File: src/rtl/rnd_frame_source.sv
// Per-frame random word source for xorexpand.
// Advances a persistent LFSR STEPS times per request, then hands off r.
`ifndef RNDSIZE
`define RNDSIZE 8
`endif

module rnd_frame_source #(
   parameter int                  STEPS        = 4,
   parameter logic [`RNDSIZE-1:0] DEFAULT_SEED = `RNDSIZE'h01
) (
   input  logic                clk,
   input  logic                rst_n,
   input  logic                seed_valid,
   input  logic [`RNDSIZE-1:0] seed,
   input  logic                req,
   input  logic [1:0]          prob_in,
   output logic                busy,
   output logic [`RNDSIZE-1:0] r,
   output logic [1:0]          probability,
   output logic                out_valid,
   input  logic                out_ready,
   output logic [15:0]         frame_cnt
);

   localparam int W = `RNDSIZE;
   localparam logic [7:0] STEPS_C = 8'(STEPS);

   typedef enum logic [1:0] {
      IDLE    = 2'd0,
      ADVANCE = 2'd1,
      VALID   = 2'd2
   } state_t;

   state_t         state_q, state_d;
   logic [W-1:0]   s_q, s_d;
   logic [W-1:0]   r_q, r_d;
   logic [7:0]     cnt_q, cnt_d;
   logic [1:0]     prob_q, prob_d;
   logic           out_valid_q, out_valid_d;
   logic           busy_q, busy_d;
   logic [15:0]    frame_cnt_q, frame_cnt_d;
   logic [W-1:0]   s_next;

   // Same polynomial as xorexpand, so both ends agree on the sequence.
   always_comb begin
      s_next = {s_q[W-2:0], s_q[W-1] ^ s_q[3] ^ s_q[2] ^ s_q[0]};
   end

   always_comb begin
      state_d     = state_q;
      s_d         = s_q;
      r_d         = r_q;
      cnt_d       = cnt_q;
      prob_d      = prob_q;
      out_valid_d = out_valid_q;
      frame_cnt_d = frame_cnt_q;
      unique case (state_q)
         IDLE: begin
            if (seed_valid) begin
               s_d = (seed == '0) ? DEFAULT_SEED : seed;
            end else if (req) begin
               prob_d  = prob_in;
               cnt_d   = STEPS_C;
               state_d = ADVANCE;
            end
         end
         ADVANCE: begin
            s_d   = s_next;
            cnt_d = cnt_q - 8'd1;
            if (cnt_q == 8'd1) begin
               r_d         = s_next;
               out_valid_d = 1'b1;
               state_d     = VALID;
            end
         end
         VALID: begin
            if (out_valid_q && out_ready) begin
               out_valid_d = 1'b0;
               frame_cnt_d = frame_cnt_q + 16'd1;
               state_d     = IDLE;
            end
         end
         default: begin
            state_d = IDLE;
         end
      endcase
      busy_d = (state_d != IDLE);
   end

   always_ff @(posedge clk or negedge rst_n) begin
      if (!rst_n) begin
         state_q     <= IDLE;
         s_q         <= DEFAULT_SEED;
         r_q         <= '0;
         cnt_q       <= '0;
         prob_q      <= '0;
         out_valid_q <= 1'b0;
         busy_q      <= 1'b0;
         frame_cnt_q <= '0;
      end else begin
         state_q     <= state_d;
         s_q         <= s_d;
         r_q         <= r_d;
         cnt_q       <= cnt_d;
         prob_q      <= prob_d;
         out_valid_q <= out_valid_d;
         busy_q      <= busy_d;
         frame_cnt_q <= frame_cnt_d;
      end
   end

   assign busy        = busy_q;
   assign r           = r_q;
   assign probability = prob_q;
   assign out_valid   = out_valid_q;
   assign frame_cnt   = frame_cnt_q;

endmodule
File: config.mk
export PLATFORM = asap7
export DESIGN_NAME = rnd_frame_source
export DESIGN_NICKNAME = d
export VERILOG_FILES = /design/src/rtl/rnd_frame_source.sv
export SDC_FILE = /design/constraint.sdc
export NUM_CORES = 1
export LEC_CHECK = 0
export BUFFER_PORTS_ARGS = -buffer_cell BUFx3_ASAP7_75t_R
export CAP_MARGIN = 20
export CELL_PAD_IN_SITES_DETAIL_PLACEMENT = 1
export CELL_PAD_IN_SITES_GLOBAL_PLACEMENT = 1
export CORE_MARGIN = 1
export CORE_UTILIZATION = 35
export CORNER = TC
export CTS_CLUSTER_DIAMETER = 50
export CTS_CLUSTER_SIZE = 8
export DETAILED_ROUTE_END_ITERATION = 12
export GPL_ROUTABILITY_DRIVEN = 0
export PLACE_DENSITY_LB_ADDON = 0.12
export SLEW_MARGIN = 0
export SYNTH_ARGS = -nofsm -noshare
export SYNTH_HDL_FRONTEND = slang
export SYNTH_SLANG_ARGS = --single-unit
File: constraint.sdc
# times in ps, capacitances in fF
create_clock -name clk -period 360 [get_ports clk]
set_input_delay 18 -clock clk [delete_from_list [all_inputs] [get_ports clk]]
set_output_delay 18 -clock clk [all_outputs]
set_load 10 [all_outputs]
Word level (Yosys, flattened, before mapping)
Index checks and enable logic that the tools add are counted.
{ "totals": {"out_inout_bits": 28, "input_bits": 15, "ff_bits": 46} }
{ "op_classes": {"n_eq_ne": 8, "n_addsub": 2, "mux": 14, "n_bitwise": 4, "n_reduce_logical": 12} }
{ "op_table": {"columns": ["op", "count"], "rows": [
  ["$mux W8", 4],
  ["$pmux W8 S2", 2],
  ["$add A16 B1 Y16 const B", 1],
  ["$ne A2 B2 Y1 const B", 5],
  ["$reduce_and A3 Y1", 3],
  ["$eq A8 B1 Y1 const B", 1],
  ["$logic_not A8 Y1", 1],
  ["$mux W2", 4],
  ["$sub A8 B1 Y8 const B", 1],
  ["$pmux W2 S3", 1],
  ["$reduce_and A2 Y1", 3],
  ["$reduce_bool A2 Y1", 3],
  ["$xor A1 B1 Y1", 3],
  ["$eq A2 B1 Y1 const B", 1],
  ["$eq A2 B2 Y1 const B", 1],
  ["$logic_not A2 Y1", 1],
  ["$mux W1", 2],
  ["$pmux W1 S2", 1],
  ["$logic_and A1 B1 Y1", 1],
  ["$not A1 Y1", 1]
]} }

Depth between registers and ports, before layout
Gate-level depths: netlist of run 1.
{ "depth": {"ltp_word": 4, "ltp_mapped": 6} }

Least setup slack after synthesis of run 1
No wires, ideal clock.
{ "synth_timing": {"kind": "flip-flop to flip-flop", "from": "reg frame_cnt_q[2], in the netlist frame_cnt[2]", "to": "reg frame_cnt_q[7], in the netlist frame_cnt[7]", "required_time_ps": 333.8, "stages_incl_launch_ff": 6, "setup_time_ps": 26.2, "setup_slack_ps": 110.0, "synth_period_minus_slack_ps": 250.0, "arrival_time_ps": 223.8, "cell_sequence": "DFFASRHQNx1 -> OR4x1 -> OR3x1 -> BUFx6f -> OR4x1 -> XNOR2x1"} }
{ "synth_between": {"elab_chain_cells": 1} }
{ "synth_rtl": {"columns": ["item", "line_no", "source"], "rows": [
  ["start: declaration", "41", "logic [15:0] frame_cnt_q, frame_cnt_d;"],
  ["start signal: assignment", "108", "frame_cnt_q <= frame_cnt_d;"],
  ["$add A16 B1 Y16", "79", "frame_cnt_d = frame_cnt_q + 16'd1;"]
]} }
No other way between the ends.
A chain may end at the register's enable or synchronous reset.

Final worst setup path of run 1
{ "layout_timing": {"from": "reg state_q[0]", "to": "reg frame_cnt_q[11], in the netlist frame_cnt[11]"} }
{ "layout_between": {"elab_chain_cells": 2} }
{ "layout_rtl": {"columns": ["item", "line_no", "source"], "rows": [
  ["start: declaration", "34", "state_t state_q, state_d;"],
  ["start signal: assignment", "101", "state_q <= state_d;"],
  ["$eq A2 B2 Y1", "57", "unique case (state_q)"],
  ["$reduce_and A2 Y1 (no source line)", null, null]
]} }
No other way between the ends.

==> metrics.txt, run 1 <==
DP Cell Count=380; Peak supply drop=3010 µV; Crit. Startpoint=state_q[0]; # diodes=0; min-delay src=prob_in[1]; Final ANT Viol Nets=0; Syn Inst Count=227; P per Cell Area=16200 mW/mm²; reg2reg setup slack=66 ps; type of origin of the critical path=flop; Detailed Route WL=658 µm; Starting Density=36.0%; outcome=finished, final reports clean; Synth area leader=DFFASRHQNx1; sw frac=43.5%; Layout area overhead=27.1%; top cells by area, synth=DFFASRHQNx1, AOI21x1, INVx1, XNOR2x2, OR3x1; Pleak=30.6 nW; Primary FF master, synth=DFFASRHQNx1; area share of the largest cell type after synthesis=50.4%; Core Region=96.1 µm²; sequential element share of the synthesized area=50.4%; Slew Limit Fails=0; synthesis-stage register bit count=46; Internal Power=402 µW; R2R cell count=4; final hold viol count=0; Tot Pwr=712 µW; die area=143 µm²; mapped cell area=34.6 µm²; wire length on M3=324 µm; CTS tree=built; Congestion Overflow GR=0; layout cell share with drive strength beyond 1=33.5%; Worst Path Arrival=336 ps; WHS Endpoint=probability[1]; worst hold path class=input port to flop; reg-to-reg startpoint=state_q[0]; hpwl dp=483 µm; worst skew pair latency=57 ps; post-CTS sizing=0; clk_skew=6.30 ps; Distinct cells, synth=29; M4 WL post-DR=42 µm; CTS sink count=46; vias in the first global route=2408; worst-path fanout max=12; max-cap viol count=0; final net count=349; FFs w/ async S/R, synth=100%; fmax=3.40 GHz; largest net degree at the start of global routing=45; Gate power share=52.0%; Root Buffer=BUFx2; critical path class=flop to flop; final std cells w/o fill=406; vias per cell=5.75; routed len/inst=1.62 µm; Hold Path Depth=4; clock network power share=12.0%; die height=11.9 µm; Detailed Routing Iterations Pass 1=3; Iter 0 DRT Violations=56; Die X=11.9 µm; Num CTS Buffers=5; Tcrit/Tclk final=81.7%; Rows=36; Avg Cell Area, Syn=0.152 µm²; Max-slew headroom=36.7%; final setup fails=0; CTS max path bufs=2; DRC violations left=0; IO Count=43; Worst-Margin Slew=202 ps; via count=2334; Worst-path clk slew=41 ps; Buffers on Ports=42; first-pass GRT wire length=1.11 mm; Synth warnings=1; fill count=635; Psw=310 µW; Setup TNS=0 ps; Critical Path RT=401 ps; CTS H-tree depth=2; M2 wire length=268 µm; Crit. End Element=flop; Sequential Power Share=36.0%; Final min period=294 ps; RSZ-0062 raised after global routing=false; All-Layer GR Usage=6.10%; r2r endpoint=frame_cnt[11]
cell usage after synthesis (4+ instances only):
cell / number
OR2x2: 7
DFFASRHQNx1: 46
BUFx2: 5
INVx1: 42
OR3x1: 16
OA21x2: 10
NAND2x1: 6
AOI21x1: 17
AND2x2: 6
AND3x1: 4
OR4x1: 9
AOI211x1: 4
AO21x1: 10
XNOR2x1: 7
OA211x2: 8
XNOR2x2: 10
metal layers:
layer  share of wire (%)  GRT usage, %
M3                    49          12.3
M6                     0             0
M7                     0             0
M2                    41          13.7
M5                   3.5          1.82
M4                   6.4          2.10
timing repair:
item                       CTS  global route
hold buffers                19             0
setup endpoints to repair    0             0
setup buffers                0             0
hold endpoints to repair    56             0
critical path: stages (launching register included):
cell and delay (ps):
DFFASRHQNx1 101, NAND2x1 27, OR3x1 62, OR5x1 57, XNOR2x2 30
area by class of cell:
class	instances	area [µm²]	area share, %
timing repair buffer	63	5.23	11.9
tie	46	2.01	4.57
sequential	46	17.4	39.6
clock buffer	7	0.773	1.76
inverter	42	1.84	4.17
multi-input combinational	130	14.6	33.2
tap	72	2.10	4.77
cells in the final DEF, fill, tap and decap left out, types with 2 or more instances in the layout:
cell type / instances
OR3x1: 16
AOI211x1: 4
OR2x2: 7
AOI21x1: 17
BUFx2: 24
BUFx10: 2
OA211x2: 8
AND2x2: 6
TIEHIx1: 46
AND3x1: 4
NOR2x1: 3
AO21x1: 10
NAND2x1: 6
OAI21x1: 3
XNOR2x1: 7
DFFASRHQNx1: 46
OA21x2: 10
INVx1: 42
OR4x1: 9
BUFx3: 44
OR5x1: 3
XNOR2x2: 10
power groups by stage:
stage          clock (mW)  sequential, mW  combinational, mW
2_1_floorplan           0           0.248              0.313
3_3_place_gp            0           0.262              0.363
3_5_place_dp            0           0.263              0.364
4_1_cts            0.0874           0.257              0.373
5_1_grt            0.0911           0.262              0.387
6_report           0.0852           0.257              0.370
sequential cells by signal, indices dropped and copies added, names as in the netlist:
name,count
s_q,8
state_q,2
busy,1
frame_cnt,16
out_valid,1
r,8
cnt_q,8
probability,2
cells by family after synthesis:
kind of cell | Yosys count | synth area share [%]
buffers and inverters | 50 | 7.29
flip-flops | 46 | 50.4
XOR/XNOR | 17 | 8.17
AND/OR/NAND/NOR | 59 | 16.3
other | 1 | 0.126
AO/OA/AOI/OAI | 54 | 17.8
worst max-delay path by stage:
stage	end	slack, ps	cells after the start
after global routing	frame_cnt[11]	58	4
after global placement	frame_cnt[11]	75	4
after CTS	frame_cnt[11]	66	4
final	frame_cnt[11]	66	4
after detailed placement	frame_cnt[11]	72	4
after floorplan	frame_cnt[7]	110	5
per-stage QoR:
step / cell area, µm² / utilization (%) / hold slack, ps / worst slack (ps)
2_1_floorplan: 36.6 / - / -8.67 / 110
6_report: 44.0 / 45.8 / 7.77 / 65.8
5_1_grt: 44.0 / 45.8 / 4.63 / 58.2
3_3_place_gp: 41.8 / 43.6 / 41.4 / 75.0
3_5_place_dp: 41.8 / 43.6 / 41.5 / 71.7
4_1_cts: 44.0 / 45.8 / 5.11 / 65.7
Power figures use the tool's default switching activity.
==> run 2, diff against run 1 <==
Clock period 360 ps to 260 ps, I/O delays scaled along.
==> metrics.txt, run 2 (synthesis results as in run 1) <==
outcome=finished, final reports clean; Detailed Routing Iterations Pass 1=3; CTS tree=built; final setup fails=0; M2 wire length=298 µm; Detailed Route WL=706 µm; routed len/inst=1.64 µm; R2R cell count=5; first-pass GRT wire length=1.19 mm; Final min period=253 ps; critical path class=flop to flop; Core Region=96.1 µm²; # diodes=0; final std cells w/o fill=430; Worst-Margin Slew=129 ps; CTS max path bufs=2; Tcrit/Tclk final=97.3%; Buf+Inv Stages, Crit Path=1; fill count=635; Critical Path RT=299 ps; crit-path max cell delay=70 ps; Hold Path Depth=5; RSZ-0062 raised after global routing=true; Max-slew headroom=59.8%; worst-path fanout max=6; DRC violations left=0; IO Count=43; All-Layer GR Usage=6.61%; layout cell share with drive strength beyond 1=39.1%; Pleak=34.4 nW; P per Cell Area=22200 mW/mm²; Rows=36; max reg flops=16; Congestion Overflow GR=0; r2r endpoint=frame_cnt[7]; worst skew pair latency=58 ps; final setup margin=7.02 ps; final hold viol count=0; vias in the first global route=2485; final instance area=46.1 µm²; CP top delay family=simple AND/OR/NAND/NOR gates; max-cap viol count=0; clk_skew=5.88 ps; Buffers on Ports=42; commonest non-fill, non-tap cell in the layout=BUFx3; register area=17.4 µm²; DP Cell Count=399; type of origin of the critical path=flop; Multi-input gate area=14.7 µm²; worst hold path class=input port to flop; area of placed instances=43.6 µm²; vias per cell=5.69; final net count=372; CTS H-tree depth=2; Slew Limit Fails=0; die area=143 µm²; Layout area overhead=33.2%; Worst Path Arrival=292 ps; hpwl dp=531 µm; CTS sink count=46; Root Buffer=BUFx2; most frequent cells in the layout=BUFx3, DFFASRHQNx1, TIEHIx1, INVx1, BUFx2; hold slack=2.25 ps; Starting Density=36.0%; Peak supply drop=4200 µV; reg-to-reg startpoint=frame_cnt[1]; fmax=3.95 GHz; wire length on M3=343 µm; M4 WL post-DR=37 µm; reg2reg setup slack=7 ps; die height=11.9 µm; Final ANT Viol Nets=0; ordered list of cells on the worst path=OR4x1, OR3x2, BUFx6f, OR4x1, XNOR2x1; Slowest cell on crit path=DFFASRHQNx1; largest net degree at the start of global routing=28; via count=2445; Die X=11.9 µm; WHS Endpoint=s_q[0]; min-delay src=seed[0]; Iter 0 DRT Violations=43; Crit. End Element=flop; Num CTS Buffers=5; pre-CTS WS=0.531 ps; Worst-path clk slew=46 ps; most used cell, CP=OR4x1
run 2: worst max path at each step:
stage	start	end	cells past startpoint
2_1_floorplan	frame_cnt[2]	frame_cnt[7]	5
3_3_place_gp	state_q[0]	r[5]	4
3_5_place_dp	state_q[0]	r[1]	4
4_1_cts	frame_cnt[1]	frame_cnt[7]	5
5_1_grt	frame_cnt[1]	frame_cnt[7]	5
6_report	frame_cnt[1]	frame_cnt[7]	5
run 2: per-stage QoR:
step                      TNS (ps)  utilization [%]  power (mW)
after global placement           0             45.4       0.899
after global routing         -2.74             48.0        1.07
after floorplan                  0                -       0.777
after detailed placement         0             45.4       0.901
after CTS                        0             48.0        1.03
final                            0             48.0        1.02
run 2: metal layers:
layer | track usage [%] | up-vias | share of wire, %
M4 | 1.93 | 28 | 5.2
M2 | 15.5 | 1368 | 42
M6 | 0 | 0 | 0
M7 | 0 | - | 0
M1 | - | 956 | -
M3 | 13.1 | 93 | 49
M5 | 1.94 | 0 | 3.7
run 2: final cells by class:
| cell class | instances | share of cell area [%] |
|---|---|---|
| Clock inverter | 2 | 0.411 |
| Tap cell | 72 | 4.55 |
| Tie cell | 46 | 4.36 |
| Multi-Input combinational cell | 130 | 31.8 |
| Sequential cell | 46 | 37.8 |
| Inverter | 42 | 4.05 |
| Timing Repair Buffer | 86 | 15.7 |
| Clock buffer | 6 | 1.23 |
run 2: report_power, final:
group	internal [mW]	total [mW]	leakage [nW]	switching, mW
logic	0.255	0.571	25.8	0.316
registers	0.279	0.339	7.69	0.0602
clock network	0.0404	0.114	0.878	0.0740
run 2: worst min-delay path, cell delays in order:
cell and delay (ps):
BUFx3 14, AOI21x1 7, AO221x1 24, OAI21x1 7, BUFx2 17
run 2: timing repair:
| action | 4_1_cts | 5_1_grt |
|---|---|---|
| pin swaps | 1 | 0 |
| setup endpoints to repair | 10 | 7 |
| resized for setup | 1 | 3 |
| endpoints found under the hold margin | 40 | 0 |
| cloned | 0 | 0 |
| hold buffers | 22 | 0 |
| setup buffers | 1 | 0 |
==> run 3, diff against run 2 <==
Settings changed: ABC_AREA from default to 1.
==> metrics.txt, run 3 <==
final setup fails=0; RSZ-0062 raised after global routing=false; ordered list of cells on the worst path=AND2x2, AND3x1, BUFx3, AO21x1, BUFx2; Tcrit/Tclk final=96.5%; Hold Path Depth=5; Pleak=34.6 nW; max-cap viol count=0; fmax=3.99 GHz; Buffers on Ports=42; commonest non-fill, non-tap cell in the layout=BUFx3; CTS max path bufs=2; type of origin of the critical path=flop; vias per cell=5.38; most frequent cells in the layout=BUFx3, DFFASRHQNx1, TIEHIx1, INVx1, BUFx2; routed len/inst=1.46 µm; Buf+Inv Stages, Crit Path=2; # diodes=0; final std cells w/o fill=460; Avg Cell Area, Syn=0.147 µm²; CTS sink count=46; Final min period=251 ps; Synth warnings=1; commonest cells in the netlist=DFFASRHQNx1, INVx1, NAND2x1, NOR2x1, AO21x1; Tot Pwr=1.06 mW; Critical Path RT=301 ps; most common cell in the netlist=DFFASRHQNx1; hpwl dp=519 µm; Starting Density=35.5%; Final ANT Viol Nets=0; clk_skew=5.92 ps; Worst-path clk slew=41 ps; Setup TNS=0 ps; largest net degree at the start of global routing=34; top cells by area, synth=DFFASRHQNx1, NAND2x1, NOR2x1, INVx1, OAI21x1; Distinct cells, synth=30; Slowest cell on crit path=DFFASRHQNx1; DRC violations left=0; Iter 0 DRT Violations=49; layout cell share with drive strength beyond 1=32.8%; All-Layer GR Usage=5.80%; critical path depth in cells=5; area share of the largest cell type after synthesis=46.4%; die height=12.4 µm; Slew Limit Fails=0; worst skew pair latency=57 ps; crit-path max cell delay=73 ps; CP top delay family=simple AND/OR/NAND/NOR gates; CTS H-tree depth=2; outcome=finished, final reports clean; Congestion Overflow GR=0; Layout area overhead=30.1%; critical path class=flop to flop; DP Cell Count=424; Worst-Margin Slew=156 ps; synthesis-stage register bit count=46; final net count=398; Num CTS Buffers=5; sequential element share of the synthesized area=46.4%; P per Cell Area=21700 mW/mm²; worst hold path class=input port to flop; worst-path fanout max=8; first-pass GRT wire length=1.14 mm; Max-slew headroom=51.2%; Rows=38; FFs w/ async S/R, synth=100%; R2R cell count=5; IO Count=43; CTS tree=built; final hold viol count=0; vias in the first global route=2460; Core Region=106 µm²; Peak supply drop=5270 µV; mapped cell area=37.5 µm²; Primary FF master, synth=DFFASRHQNx1; Syn Inst Count=256; Root Buffer=BUFx2; Detailed Route WL=670 µm; Synth area leader=DFFASRHQNx1; Crit. End Element=flop; Worst Path Arrival=292 ps; max reg flops=16; die area=153 µm²; via count=2477; Die X=12.4 µm; Detailed Routing Iterations Pass 1=2
==> run 3: cell count changes in the layout (fill, tap and decap cells not counted), moves of 10 or more <==
cell / before / now
NAND2x1: 5 / 30
OAI21x1: 3 / 15
XNOR2x2: 10 / 0
OR3x1: 15 / 1
XOR2x2: 0 / 10
NOR2x1: 3 / 28
OA21x2: 10 / 0
BUFx3: 63 / 52
==> run 3: repair_timing <==
item                                    CTS  global route
hold buffers                             26             1
endpoints found under the setup margin    0             5
setup buffers                             0             1
endpoints found under the hold margin    44             1
resized for setup                         0             2
==> run 3: worst paths after layout <==
| kind | from | to | slack (ps) |
|---|---|---|---|
| worst max-delay path | state_q[1] | probability[1] | 9 |
| worst max register to register | state_q[1] | probability[1] | 9 |
| min in group asynchronous | rst_n | frame_cnt[10] | 8 |
| worst min-delay path | seed[4] | s_q[4] | 4 |
| worst min register to register | s_q[1] | r[2] | 58 |
| max in group asynchronous | rst_n | s_q[0] | 148 |
==> run 3: cell families after synthesis <==
group | share of synthesized area, %
xor+xnor | 4.74
flops | 46.4
other cells | 0.117
simple gates | 26.4
compound gates | 15.0
buf+inv | 7.22
==> run 3: cell type report <==
type                       instances  area [µm²]
tie                               46        2.01
multi-input combinational        156        17.4
sequential                        46        17.4
fill                             725        57.0
tap                               76        2.22
inverter                          48        2.30
clock buffer                       8       0.816
timing repair buffer              80        6.66
==> run 3: worst min-delay path, stage by stage <==
cell     delay (ps)
BUFx2            15
BUFx3            16
BUFx2            18
NOR2x1           11
OAI22x1           9
==> run 3: through the flow <==
step	worst slack (ps)	util [%]	hold slack [ps]	area (µm²)
2_1_floorplan	1.42	-	-13.7	39.5
5_1_grt	0.818	46.2	0.697	48.9
3_3_place_gp	14.8	43.4	31.8	45.9
3_5_place_dp	11.3	43.4	31.9	45.9
6_report	9.16	46.2	3.97	48.9
4_1_cts	3.80	45.9	0.00917	48.6
==> run 3: per-layer routing <==
metal,up-vias,wire [µm],global-route usage (%)
M5,0,23,2.11
M1,999,-,-
M7,-,0,0
M2,1378,276,12.8
M6,0,0,0
M4,24,42,2.12
M3,76,328,11.4
==> run 3: report_power, final <==
group          switching, mW  internal [mW]
combinational          0.358          0.226
clock                 0.0656         0.0522
sequential            0.0647          0.293
total                  0.488          0.571
